`src/rtl/cam_pkg.sv`:
```
// Shared types and default geometry for the camera capture path.
package cam_pkg;

    typedef enum logic [1:0] {
        ST_SYNC   = 2'd0,
        ST_VBLANK = 2'd1,
        ST_ACTIVE = 2'd2
    } cam_state_e;

    localparam int DEF_COLS = 640;
    localparam int DEF_ROWS = 480;
    localparam int DEF_BPP  = 2;

endpackage

```
`src/rtl/cam_sync.sv`:
```
// Two-flop synchroniser with a third stage for registered rise/fall pulses;
// level is the third stage so it lines up with the edge pulses.
module cam_sync (
    input  logic clk,
    input  logic resetn,
    input  logic async_in,
    output logic level,
    output logic rise,
    output logic fall
);

    logic s1_r, s2_r, s3_r, rise_r, fall_r;

    // Synchroniser chain and edge pulses.
    always_ff @(posedge clk or negedge resetn) begin
        if (!resetn) begin
            s1_r   <= 1'b0;
            s2_r   <= 1'b0;
            s3_r   <= 1'b0;
            rise_r <= 1'b0;
            fall_r <= 1'b0;
        end else begin
            s1_r   <= async_in;
            s2_r   <= s1_r;
            s3_r   <= s2_r;
            rise_r <= s2_r & ~s3_r;
            fall_r <= ~s2_r & s3_r;
        end
    end

    assign level = s3_r;
    assign rise  = rise_r;
    assign fall  = fall_r;

endmodule

```
`src/rtl/cam_capture.sv`:
```
// Camera pixel capture: syncs the parallel camera bus, assembles pixels, tracks row/col.
// Optional capture window enabled by defining CAM_CAPTURE_WINDOW_EN.
module cam_capture import cam_pkg::*; #(
    parameter int BYTES_PER_PIXEL = DEF_BPP,
    parameter int COL_W           = 10,
    parameter int ROW_W           = 10,
    parameter int MAX_COLS        = DEF_COLS,
    parameter int XCLK_DIV        = 1
) (
    input  logic                         clk,
    input  logic                         resetn,
    input  logic                         vsync,
    input  logic                         href,
    input  logic                         p_clock,
    input  logic [7:0]                   p_data,
`ifdef CAM_CAPTURE_WINDOW_EN
    input  logic [COL_W-1:0]             win_x0,
    input  logic [COL_W-1:0]             win_w,
    input  logic [ROW_W-1:0]             win_y0,
    input  logic [ROW_W-1:0]             win_h,
`endif
    output logic                         x_clock,
    output logic                         pixel_valid,
    output logic [8*BYTES_PER_PIXEL-1:0] pixel_data,
    output logic [ROW_W-1:0]             row,
    output logic [COL_W-1:0]             col,
    output logic                         frame_done,
    output logic                         line_overflow
);

    localparam int PIX_W = 8 * BYTES_PER_PIXEL;

    logic vs_lvl_s, vs_rise_s, vs_fall_s;
    logic href_lvl_s, href_rise_s, href_fall_s;
    logic pclk_lvl_s, pclk_rise_s, pclk_fall_s;
    logic sync_unused_s;

    cam_sync u_sync_pclk (.clk(clk), .resetn(resetn), .async_in(p_clock),
                          .level(pclk_lvl_s), .rise(pclk_rise_s), .fall(pclk_fall_s));
    cam_sync u_sync_vs   (.clk(clk), .resetn(resetn), .async_in(vsync),
                          .level(vs_lvl_s), .rise(vs_rise_s), .fall(vs_fall_s));
    cam_sync u_sync_href (.clk(clk), .resetn(resetn), .async_in(href),
                          .level(href_lvl_s), .rise(href_rise_s), .fall(href_fall_s));

    assign sync_unused_s = href_rise_s ^ pclk_lvl_s ^ pclk_fall_s;

    logic [7:0]       data1_r, data2_r, data3_r;
    logic [15:0]      xdiv_r;
    logic             xclk_r;
    cam_state_e       state_r, state_s;
    logic [ROW_W-1:0] row_r, row_s;
    logic [COL_W-1:0] col_r, col_s;
    logic [PIX_W-1:0] pix_r, pix_s;
    logic [7:0]       byte0_r, byte0_s;
    logic             phase_r, phase_s;
    logic             line_pix_r, line_pix_s;
    logic             inc_pend_r, inc_pend_s;
    logic             fd_pend_r, fd_pend_s;
    logic             pv_r, pv_s, fd_r, fd_s, ovf_r, ovf_s;
    logic             capture_s, last_byte_s, win_hit_s;
    logic [7:0]       byte_s;

    // Data pipeline: two sync stages plus one to align with the registered pclk edge.
    always_ff @(posedge clk or negedge resetn) begin
        if (!resetn) begin
            data1_r <= 8'h00;
            data2_r <= 8'h00;
            data3_r <= 8'h00;
        end else begin
            data1_r <= p_data;
            data2_r <= data1_r;
            data3_r <= data2_r;
        end
    end

    assign byte_s = data3_r;

    // Camera master clock divider, free-running in every state.
    always_ff @(posedge clk or negedge resetn) begin
        if (!resetn) begin
            xdiv_r <= 16'd0;
            xclk_r <= 1'b0;
        end else if (xdiv_r == 16'(XCLK_DIV - 1)) begin
            xdiv_r <= 16'd0;
            xclk_r <= ~xclk_r;
        end else begin
            xdiv_r <= xdiv_r + 16'd1;
        end
    end

`ifdef CAM_CAPTURE_WINDOW_EN
    logic [COL_W-1:0] wx0_r, ww_r;
    logic [ROW_W-1:0] wy0_r, wh_r;

    // Window bounds are latched at the start of each frame.
    always_ff @(posedge clk or negedge resetn) begin
        if (!resetn) begin
            wx0_r <= {COL_W{1'b0}};
            ww_r  <= {COL_W{1'b0}};
            wy0_r <= {ROW_W{1'b0}};
            wh_r  <= {ROW_W{1'b0}};
        end else if (vs_fall_s) begin
            wx0_r <= win_x0;
            ww_r  <= win_w;
            wy0_r <= win_y0;
            wh_r  <= win_h;
        end
    end

    assign win_hit_s = (col_r >= wx0_r) && ({1'b0, col_r} < ({1'b0, wx0_r} + {1'b0, ww_r})) &&
                       (row_r >= wy0_r) && ({1'b0, row_r} < ({1'b0, wy0_r} + {1'b0, wh_r}));
`else
    assign win_hit_s = 1'b1;
`endif

    // FSM state and capture datapath registers.
    always_ff @(posedge clk or negedge resetn) begin
        if (!resetn) begin
            state_r    <= ST_SYNC;
            row_r      <= {ROW_W{1'b0}};
            col_r      <= {COL_W{1'b0}};
            pix_r      <= {PIX_W{1'b0}};
            byte0_r    <= 8'h00;
            phase_r    <= 1'b0;
            line_pix_r <= 1'b0;
            inc_pend_r <= 1'b0;
            fd_pend_r  <= 1'b0;
            pv_r       <= 1'b0;
            fd_r       <= 1'b0;
            ovf_r      <= 1'b0;
        end else begin
            state_r    <= state_s;
            row_r      <= row_s;
            col_r      <= col_s;
            pix_r      <= pix_s;
            byte0_r    <= byte0_s;
            phase_r    <= phase_s;
            line_pix_r <= line_pix_s;
            inc_pend_r <= inc_pend_s;
            fd_pend_r  <= fd_pend_s;
            pv_r       <= pv_s;
            fd_r       <= fd_s;
            ovf_r      <= ovf_s;
        end
    end

    // Next-state and capture logic; col increments the cycle after its strobe.
    always_comb begin
        state_s     = state_r;
        row_s       = row_r;
        col_s       = inc_pend_r ? (col_r + {{(COL_W-1){1'b0}}, 1'b1}) : col_r;
        pix_s       = pix_r;
        byte0_s     = byte0_r;
        phase_s     = phase_r;
        line_pix_s  = line_pix_r;
        inc_pend_s  = 1'b0;
        fd_pend_s   = 1'b0;
        pv_s        = 1'b0;
        ovf_s       = 1'b0;
        fd_s        = fd_pend_r;
        capture_s   = (state_r == ST_ACTIVE) && href_lvl_s && pclk_rise_s;
        last_byte_s = (BYTES_PER_PIXEL == 1) || phase_r;

        case (state_r)
            ST_SYNC: begin
                if (vs_lvl_s) begin
                    state_s = ST_VBLANK;
                end else begin
                    state_s = ST_SYNC;
                end
            end
            ST_VBLANK: begin
                if (vs_fall_s) begin
                    state_s    = ST_ACTIVE;
                    row_s      = {ROW_W{1'b0}};
                    col_s      = {COL_W{1'b0}};
                    phase_s    = 1'b0;
                    line_pix_s = 1'b0;
                end else begin
                    state_s = ST_VBLANK;
                end
            end
            ST_ACTIVE: begin
                if (capture_s) begin
                    if (col_r >= COL_W'(MAX_COLS)) begin
                        ovf_s   = 1'b1;
                        phase_s = 1'b0;
                    end else if (last_byte_s) begin
                        pv_s       = win_hit_s;
                        pix_s      = win_hit_s ? PIX_W'({byte0_r, byte_s}) : pix_r;
                        inc_pend_s = 1'b1;
                        line_pix_s = 1'b1;
                        phase_s    = 1'b0;
                    end else begin
                        byte0_s = byte_s;
                        phase_s = 1'b1;
                    end
                end else if (href_fall_s) begin
                    phase_s    = 1'b0;
                    col_s      = {COL_W{1'b0}};
                    row_s      = row_r + ROW_W'(line_pix_r);
                    line_pix_s = 1'b0;
                end else begin
                    phase_s = phase_r;
                end

                // A pixel strobe on the same cycle as vsync rise pushes frame_done back a cycle.
                if (vs_rise_s) begin
                    state_s    = ST_VBLANK;
                    phase_s    = 1'b0;
                    col_s      = {COL_W{1'b0}};
                    inc_pend_s = 1'b0;
                    line_pix_s = 1'b0;
                    if (pv_s) begin
                        fd_pend_s = 1'b1;
                    end else begin
                        fd_s = 1'b1;
                    end
                end else begin
                    state_s = ST_ACTIVE;
                end
            end
            default: begin
                state_s = ST_SYNC;
            end
        endcase
    end

    assign x_clock       = xclk_r;
    assign pixel_valid   = pv_r;
    assign pixel_data    = pix_r;
    assign row           = row_r;
    assign col           = col_r;
    assign frame_done    = fd_r;
    assign line_overflow = ovf_r;

endmodule

```
`config.mk`:
```
export PLATFORM = asap7
export DESIGN_NAME = cam_capture
export DESIGN_NICKNAME = d
export VERILOG_FILES = /design/src/rtl/cam_pkg.sv /design/src/rtl/cam_sync.sv /design/src/rtl/cam_capture.sv
export SDC_FILE = /design/constraint.sdc
export NUM_CORES = 1
export LEC_CHECK = 0
export ABC_CLOCK_PERIOD_IN_PS = 960
export BUFFER_PORTS_ARGS = -buffer_cell BUFx2_ASAP7_75t_R
export CAP_MARGIN = 0
export CORE_ASPECT_RATIO = 0.9
export CORE_MARGIN = 1.2
export CORE_UTILIZATION = 53
export CORNER = TC
export DETAILED_ROUTE_END_ITERATION = 10
export GPL_TIMING_DRIVEN = 0
export PLACE_DENSITY = 0.73
export SLEW_MARGIN = 20
export SYNTH_ARGS = -nofsm -noshare
export SYNTH_HDL_FRONTEND = slang
export SYNTH_HIERARCHICAL = 1
export SYNTH_MINIMUM_KEEP_SIZE = 0
export SYNTH_SLANG_ARGS = --single-unit
```
`constraint.sdc`:
```
# times in ps, capacitances in fF
create_clock -name clk -period 960 [get_ports clk]
set_input_delay 144 -clock clk [delete_from_list [all_inputs] [get_ports clk]]
set_output_delay 144 -clock clk [all_outputs]
set_load 0.5 [all_outputs]
```
; ---- After elaboration in Yosys (flattened, before gate mapping)
; Index checks and enable logic that the tools add are counted.
[op_classes]
n_addsub = 3
order_cmp = 1
n_eq_ne = 8
n_mux = 43
bitwise = 11
reduce_logical = 10
[ops]
columns = op, count
row1 = $mux W10, 8
row2 = $pmux W10 S2, 2
row3 = $mux W1, 27
row4 = $add A16 B1 Y16 const B, 1
row5 = $logic_not A16 Y1, 1
row6 = $mux W16, 1
row7 = $reduce_and A4 Y1, 3
row8 = $add A10 B1 Y10, 1
row9 = $add A10 B1 Y10 const B, 1
row10 = $ge A10 B10 Y1 const B, 1
row11 = $ne A4 B3 Y1 const B, 2
row12 = $not A1 Y1, 7
row13 = $pmux W2 S3, 1
row14 = $reduce_and A5 Y1, 1
row15 = $and A1 B1 Y1, 4
row16 = $mux W2, 2
row17 = $ne A2 B1 Y1 const B, 2
row18 = $ne A4 B2 Y1 const B, 1
row19 = $pmux W1 S2, 2
row20 = $reduce_and A3 Y1, 1
row21 = $eq A2 B1 Y1 const B, 1
row22 = $eq A2 B2 Y1 const B, 1
row23 = $logic_and A1 B1 Y1, 2
row24 = $logic_not A2 Y1, 1
row25 = 2 further kinds, 2
[word_totals]
register_bits = 107
word_cells = 106

; ---- Longest topological paths before layout
; Gate-level depths: netlist (run 1).
[depth]
depth_word = 8
mapped_depth = 7
depth_no_buf = 6

; ---- Hierarchy
; The synthesis (run 1) kept the hierarchy.
[by_module_without_submodules]
columns = mod, instances, cells_each, area_each_um2, seq_area_each_um2
row1 = cam_capture, 1, 336, 56.512, 35.634
row2 = cam_sync, 3, 13, 2.537, 1.895

; ---- Worst setup path after synthesis (run 1)
; Ideal clock, no wire load.
[synth_timing]
path_kind = register to register
from = register xdiv_r[0]
to = register xdiv_r[15]
setup_time_ps = 18.9
arrival_time_ps = 327.3
required_time_ps = 941.1
path_slack_ps = 613.8
stages_incl_launch_ff = 6
period_less_slack_ps = 346.2
cell_sequence = DFFASRHQNx1 -> OR4x1 -> OR5x1 -> OR5x1 -> OR4x1 -> XOR2x2
[synth_between]
elab_chain_cells = 2
word_cells_on_any_way = 3
[synth_lines]
columns = element, line
row1 = "start, declared", cam_capture.sv:48  ; logic [15:0] xdiv_r;
row2 = "start signal, assigned", cam_capture.sv:87  ; xdiv_r <= xdiv_r + 16'd1;
row3 = $add A16 B1 Y16 / $logic_not A16 Y1 (equally long branches), "cam_capture.sv:87, cam_capture.sv:83"
row4 = $mux W16 (*), cam_capture.sv:83  ; end else if (xdiv_r == 16'(XCLK_DIV - 1)) begin
; Mark *: on every way between the ends. The rest lies on a longest branch, timed or not.
; A chain may end at the register's enable or synchronous reset.

; ---- Worst setup path after layout (run 1)
; Same ends and word-level chain as after synthesis.

==> results of run 1 <==
-- path summary, 6_finish.rpt --
path / slack, ps / start / cells past startpoint / end
min in group asynchronous: 77 / resetn / 1 / col[5]
min: 41 / data2_r[4] / 1 / byte_s[4]
max in group asynchronous: 803 / resetn / 2 / data2_r[1]
max reg2reg: 592 / xdiv_r[0] / 5 / xdiv_r[15]
min reg2reg: 41 / data2_r[4] / 1 / byte_s[4]
max: 592 / xdiv_r[0] / 5 / xdiv_r[15]
-- final cells by class --
cell class,count,share of cell area
plain buffers,7,0.00672
clock buffers,12,0.0184
clock inverters,3,0.00327
inverters,76,0.0467
multi-input cells,174,0.239
flip-flops and latches,107,0.534
well taps,74,0.0284
tie cells,107,0.0617
repair buffers,54,0.0619
-- registers in the layout (all words and copies together) (netlist names), 2 cells and up --
register    flops
pixel_data     16
col            10
byte_s          8
byte0_r         8
data1_r         8
row            10
data2_r         8
xdiv_r         16
state_r         2
-- per-stage QoR --
| step | setup WS, ps | hold WS, ps | utilization | power, uW |
|---|---|---|---|---|
| after floorplan | 614 | 46.6 | - | 139 |
| after global routing | 587 | 43.4 | 0.667 | 224 |
| after global placement | 601 | 46.7 | 0.644 | 148 |
| after CTS | 594 | 41.4 | 0.667 | 217 |
| final | 592 | 41.2 | 0.667 | 216 |
| after detailed placement | 599 | 47.0 | 0.652 | 150 |
-- power by group through the flow --
| stage | logic (uW) | registers [uW] | clock network, uW |
|---|---|---|---|
| floorplan | 22.2 | 117 | 0 |
| global placement | 30.8 | 117 | 0 |
| detailed placement | 32.5 | 117 | 0 |
| CTS | 32.6 | 114 | 70.3 |
| global route | 34.6 | 115 | 74.1 |
| finish | 32.4 | 114 | 69.2 |
-- routing by layer --
layer | routed length [um] | part of all wire | global-route usage | vias up
M1 | - | - | - | 1368
M2 | 345 | 0.39 | 0.149 | 2029
M3 | 439 | 0.49 | 0.125 | 170
M4 | 70 | 0.079 | 0.0236 | 35
M5 | 31 | 0.035 | 0.0252 | 0
M6 | 0 | 0 | 0 | 0
M7 | 0 | 0 | 0 | -
==> qor.txt, run 1 <==
status - completed
pwr/cell area - 2840 nW/um2
crit-path max cell delay - 84 ps
Die H - 12.7 um
CTS Sinks - 107
final slew viol count - 0
worst path arrival time - 417 ps
cell count after synthesis - 368
Detailed Place HPWL - 660 um
Comb power frac - 0.150
most frequent cells in the layout - DFFASRHQNx1, TIEHIx1, INVx1
setup TNS - 0 ps
post-CTS setup buffers - 0
Die X - 13.9 um
Clock power frac - 0.321
Area growth, synth to finish - 20.7%
CTS max path bufs - 2
CP endpoint kind - flop
Initial DRC Count - 101
RSZ-0062 raised after global routing - false
Sw Share - 0.312
Req. time, crit path - 1010 ps
static leakage - 0.0534 uW
Initial Util - 0.553
clock-pin slew on the worst setup and hold paths - 29 ps
mean number of vias per cell - 5.87
slowest cell on the critical path - DFFASRHQNx1
die area - 177 um2
CTS H-tree depth - 3
row count - 37
Peak supply drop - 901 uV
cell area after layout - 75.9 um2
Worst Skew - 4.45 ps
core area - 114 um2
Root Driver - BUFx4
fin nets - 549
Synth Area per Inst - 0.171 um2
largest net degree at the start of global routing - 49
relative slew slack - 0.766
first-pass GRT wire length - 1500 um
CP cell instances - OR4x1 > OR5x1 > OR5x1 > OR4x1 > XOR2x2
fmax - 2720 MHz
DR pass1 iterations - 2
sequential power share - 0.529
grt total ovfl - 0
CP max FO - 6
Hold Path Class - flop to flop
Post-CTS Hold Fix Bufs - 0
buffers and inverters on the worst path - 0
port buffer count - 52
filler cell count - 607
total CTS buffers - 9
Sequential cell area - 40.6 um2
vias in the first global route - 3266
final period utilization - 0.383
Placed Area - 74.3 um2
RePlAce Congestion - 0.539
Post-DRT Antenna Nets - 0
total track usage - 0.0651
DR DRC count - 0
CTS tree - built
Setup CP Type - flop to flop
post_cts resized - 0
CP Launch Type - flop
Multi-input gate area - 18.1 um2
# setup viols final - 0
slew of the pin with the lowest slew margin - 75.0 ps
post-layout minimum cycle time - 368 ps
Crit path max-delay family - simple AND/OR/NAND/NOR gates
Final Hold Viols - 0
WL final - 887 um
worst skew pair latency - 66 ps
I/O pin total - 53
internal power - 149 uW
via count of the routed design - 3602
Inst Count DP - 599
Max-Cap Viols - 0
Antenna Cells - 0
share of cells above drive strength 1 - 0.283
Avg WL per Cell - 1.44 um
non-filler instance count after layout - 614
net switching power - 67.3 uW
synthesized area - 62.9 um2
synth warn - 35
Note: power is estimated with default switching activity, not from simulation.
==> run 2: changes to the inputs <==
--- a/config.mk
+++ b/config.mk
@@ -5,7 +5,7 @@
 export SDC_FILE = /design/constraint.sdc
 export NUM_CORES = 1
 export LEC_CHECK = 0
-export ABC_CLOCK_PERIOD_IN_PS = 960
+export ABC_CLOCK_PERIOD_IN_PS = 360
 export BUFFER_PORTS_ARGS = -buffer_cell BUFx2_ASAP7_75t_R
 export CAP_MARGIN = 0
 export CORE_ASPECT_RATIO = 0.9
==> constraint.sdc (replaced) <==
# times in ps, capacitances in fF
create_clock -name clk -period 360 [get_ports clk]
set_input_delay 54 -clock clk [delete_from_list [all_inputs] [get_ports clk]]
set_output_delay 54 -clock clk [all_outputs]
set_load 0.5 [all_outputs]
==> run 2 against run 1 <==
- utilization is 1.8 points higher
- cell count is 4.4% higher
- die area stayed put
- global-route usage is 0.17 points higher
- critical path depth stayed put
- worst setup slack worse by 580 ps
- maximum frequency is 4.9% higher
- hold slack worse by 23 ps
- sequential share of layout area is 1.4 points lower
- combinational power grew to 2.8 times the previous value
- register-to-register slack worse by 580 ps
- critical path type unchanged
- largest power group unchanged
==> qor.txt, run 2 (synthesis gave the netlist of run 1 again) <==
Max-Cap Viols - 0
Sequential cell area - 40.6 um2
Avg WL per Cell - 1.43 um
slew of the pin with the lowest slew margin - 74.8 ps
reg2reg start - xdiv_r[3]
share of cells above drive strength 1 - 0.317
die area - 177 um2
DR pass1 iterations - 3
filler cell count - 598
Initial DRC Count - 100
post-layout minimum cycle time - 350 ps
Req. time, crit path - 410 ps
CP max FO - 4
CP Launch Type - flop
Area growth, synth to finish - 23.9%
final period utilization - 0.973
Setup CP Type - flop to flop
clock-pin slew on the worst setup and hold paths - 29 ps
vias in the first global route - 3344
relative slew slack - 0.766
highest metal used - M5
via count of the routed design - 3727
CP cell instances - OR4x1 > OR5x1 > OR5x1 > OR4x1 > XOR2x2
# setup viols final - 0
CTS Sinks - 107
worst path arrival time - 400 ps
Setup crit start - xdiv_r[3]
CP endpoint kind - flop
Final Hold Viols - 0
Post-DRT Antenna Nets - 0
crit-path max cell delay - 71 ps
total track usage - 0.0668
grt total ovfl - 0
DR DRC count - 0
worst skew pair latency - 66 ps
static leakage - 0.0556 uW
fin nets - 576
I/O pin total - 53
M4 WL post-DR - 68 um
Peak supply drop - 2410 uV
slowest cell on the critical path - DFFASRHQNx1
Initial Util - 0.553
Worst Skew - 4.56 ps
Die X - 13.9 um
first-pass GRT wire length - 1540 um
post_cts resized - 0
hold_ws - 17.9 ps
M2 Wirelength - 350 um
routed length on M3 - 464 um
Hold Path Class - input pin to async pin
final slew viol count - 0
status - completed
CTS tree - built
largest net degree at the start of global routing - 49
row count - 37
port buffer count - 52
Pwr Total - 580 uW
Antenna Cells - 0
RSZ-0062 raised after global routing - false
CTS max path bufs - 2
Root Driver - BUFx4
total CTS buffers - 9
RePlAce Congestion - 0.539
WL final - 917 um
core area - 114 um2
Crit path max-delay family - simple AND/OR/NAND/NOR gates
CTS H-tree depth - 3
Die H - 12.7 um
pwr/cell area - 7440 nW/um2
fmax - 2850 MHz
mean number of vias per cell - 5.81
most frequent cells in the layout - DFFASRHQNx1, TIEHIx1, BUFx2
buffers and inverters on the worst path - 0
Detailed Place HPWL - 660 um
Multi-input gate area - 18.1 um2
run 2: worst paths after layout:
check                                  to  slack (ps)  cells past startpoint
max                            xdiv_r[15]          10                      5
min                                col[5]          18                      3
max reg2reg                    xdiv_r[15]          10                      5
min reg2reg                     byte_s[4]          41                      1
max in group asynchronous      data2_r[4]         261                      4
min in group clk           u_sync_vs/s1_r          18                      3
run 2: layout make-up:
| type | count | share of cell area |
|---|---|---|
| inverters | 76 | 0.0455 |
| flip-flops and latches | 107 | 0.521 |
| clock buffers | 12 | 0.0180 |
| tie cells | 107 | 0.0601 |
| clock inverters | 3 | 0.00318 |
| multi-input cells | 174 | 0.232 |
| repair buffers | 81 | 0.0861 |
| plain buffers | 7 | 0.00655 |
| well taps | 74 | 0.0277 |
run 2: through the flow:
step	util	cells	area, um2	worst slack [ps]	TNS (ps)
2_1_floorplan	-	471	67.4	13.8	0
3_3_place_gp	0.644	597	73.4	0.793	0
3_5_place_dp	0.652	599	74.3	-0.932	-0.932
4_1_cts	0.681	636	77.5	3.26	0
5_1_grt	0.685	641	77.9	2.98	0
6_report	0.685	641	77.9	9.66	0
run 2: power breakdown:
group | internal (uW) | total, uW | switching [uW] | leakage (uW)
clock | 75.1 | 184 | 109 | 0.00204
sequential | 282 | 305 | 23.0 | 0.0168
combinational | 42.7 | 90.8 | 48.1 | 0.0368
total | 399 | 580 | 180 | 0.0556
run 2: per-layer routing:
metal	track usage	vias to the layer above
M4	0.0232	37
M5	0.0252	0
M1	-	1422
M2	0.151	2090
M7	0	-
M6	0	0
M3	0.131	178
run 2: tightest hold or removal path, cell delays in order:
cell and delay, ps:
BUFx2 13, BUFx2 15, BUFx4 35
run 2: what timing repair did:
action | 4_1_cts | 5_1_grt
endpoints found under the setup margin | 2 | 2
hold endpoints to repair | 25 | 4
hold buffers | 20 | 4
setup buffers | 2 | 1
==> run 3: changes to the inputs <==
--- a/config.mk
+++ b/config.mk
@@ -10,11 +10,11 @@
 export CAP_MARGIN = 0
 export CORE_ASPECT_RATIO = 0.9
 export CORE_MARGIN = 1.2
-export CORE_UTILIZATION = 53
+export CORE_UTILIZATION = 50
 export CORNER = TC
 export DETAILED_ROUTE_END_ITERATION = 10
 export GPL_TIMING_DRIVEN = 0
-export PLACE_DENSITY = 0.73
+export PLACE_DENSITY = 0.69
 export SLEW_MARGIN = 20
 export SYNTH_ARGS = -nofsm -noshare
 export SYNTH_HDL_FRONTEND = slang
==> run 3 against run 2 <==
- wire length shrank 2.7%
- design area down 0.21%
- maximum frequency rose by 0.96%
- cell count up 0.47%
- die area rose by 4.9%
- first-iteration DRC count shrank 35%
- critical path depth stayed put
- clock skew is 0.68 ps higher
- hold slack worse by 12 ps
- sequential cell count unchanged
- sequential power hardly changed
- via count shrank 2.5%
==> qor.txt, run 3 (synthesis gave the netlist of run 1 again) <==
Final Hold Viols - 0
Req. time, crit path - 413 ps
# setup viols final - 0
core area - 121 um2
Setup CP Type - flop to flop
pwr/cell area - 7290 nW/um2
vias in the first global route - 3396
worst path arrival time - 400 ps
Detailed Place HPWL - 653 um
setup TNS - 0 ps
CTS Sinks - 107
CTS max path bufs - 2
slew of the pin with the lowest slew margin - 74.8 ps
worst skew pair latency - 67 ps
final slew viol count - 0
Antenna Cells - 0
mean number of vias per cell - 5.64
Initial DRC Count - 65
Area growth, synth to finish - 23.6%
most frequent cells in the layout - DFFASRHQNx1, TIEHIx1, BUFx2
DR pass1 iterations - 3
static leakage - 0.0553 uW
status - completed
RSZ-0062 raised after global routing - false
Reg2Reg Setup Slack - 13 ps
CTS tree - built
relative slew slack - 0.766
CP Launch Type - flop
cell area after layout - 77.8 um2
Post-DRT Antenna Nets - 0
Placed Area - 74.2 um2
grt total ovfl - 0
row count - 38
RePlAce Congestion - 0.518
Max-Cap Viols - 0
Die X - 14.2 um
CTS H-tree depth - 3
share of cells above drive strength 1 - 0.319
Die H - 13.0 um
Worst Skew - 5.24 ps
die area - 185 um2
Hold Path Class - input pin to async pin
CP max FO - 4
final period utilization - 0.964
total CTS buffers - 9
fin nets - 576
Final Worst Setup Slack - 13.0 ps
DR DRC count - 0
fmax - 2880 MHz
total track usage - 0.0642
port buffer count - 52
first-pass GRT wire length - 1530 um
I/O pin total - 53
post-layout minimum cycle time - 347 ps
via count of the routed design - 3635
final design utilization - 0.644
largest net degree at the start of global routing - 48
WL final - 892 um
CP endpoint kind - flop
Peak supply drop - 3210 uV
Initial Util - 0.521
Avg WL per Cell - 1.39 um
clock-pin slew on the worst setup and hold paths - 29 ps
worst slack, placed - -3.30 ps
Root Driver - BUFx4
==> run 3: cell count changes in the layout (fill, tap and decap cells not counted) <==
cell / change
BUFx3: +1
INVx5: +3
BUFx24: -1
BUFx16f: +1
BUFx10: -2
INVx4: -1
==> run 3: what timing repair did <==
| item | in CTS | in global routing |
|---|---|---|
| setup buffers | 2 | 2 |
| resized for setup | 0 | 0 |
| endpoints found under the hold margin | 34 | 0 |
| endpoints found under the setup margin | 2 | 1 |
| hold buffers | 23 | 0 |
==> run 3: critical path: stages, from the launching register on <==
cell	delay, ps
DFFASRHQNx1	71
OR4x1	54
OR5x1	65
OR5x1	65
OR4x1	44
XOR2x2	35
==> run 3: stage by stage <==
step / hold WS (ps) / power [uW] / instances
6_report: 6.17 / 567 / 644
5_1_grt: 1.82 / 590 / 644
4_1_cts: 5.55 / 573 / 642
3_5_place_dp: 46.9 / 400 / 601
3_3_place_gp: 46.6 / 395 / 599
2_1_floorplan: 32.8 / 370 / 471
==> run 3: worst paths after layout <==
path	start	end	cells after the start
hold / removal	resetn	row[0]	2
min in group clk	p_data[5]	data1_r[5]	3
max in group asynchronous	resetn	data1_r[1]	3
setup / recovery	xdiv_r[3]	xdiv_r[15]	5
hold reg to reg	data2_r[3]	byte_s[3]	1
setup reg to reg	xdiv_r[3]	xdiv_r[15]	5
==> run 3: final cells by class <==
type	instances	area (um2)
buffer	7	0.510
sequential	107	40.6
fill	622	43.0
inverter	76	3.54
timing repair buffer	81	6.60
multi-input combinational	174	18.1
tie	107	4.68
tap	76	2.22
clock buffer	11	1.06
clock inverter	5	0.467
==> run 3: report_power, final <==
part	leakage [uW]	switching (uW)	internal [uW]	total [uW]
sequential	0.0168	23.5	282	305
combinational	0.0367	47.5	42.2	89.7
clock	0.00177	113	58.6	172
==> run 3: routing by layer <==
layer  wire, um  vias to the layer above  global-route usage
M1            -                     1423                   -
M4           80                       32              0.0313
M7            0                        -                   0
M3          444                      166               0.126
M2          337                     2014               0.140
M5           29                        0              0.0196
M6            0                        0                   0
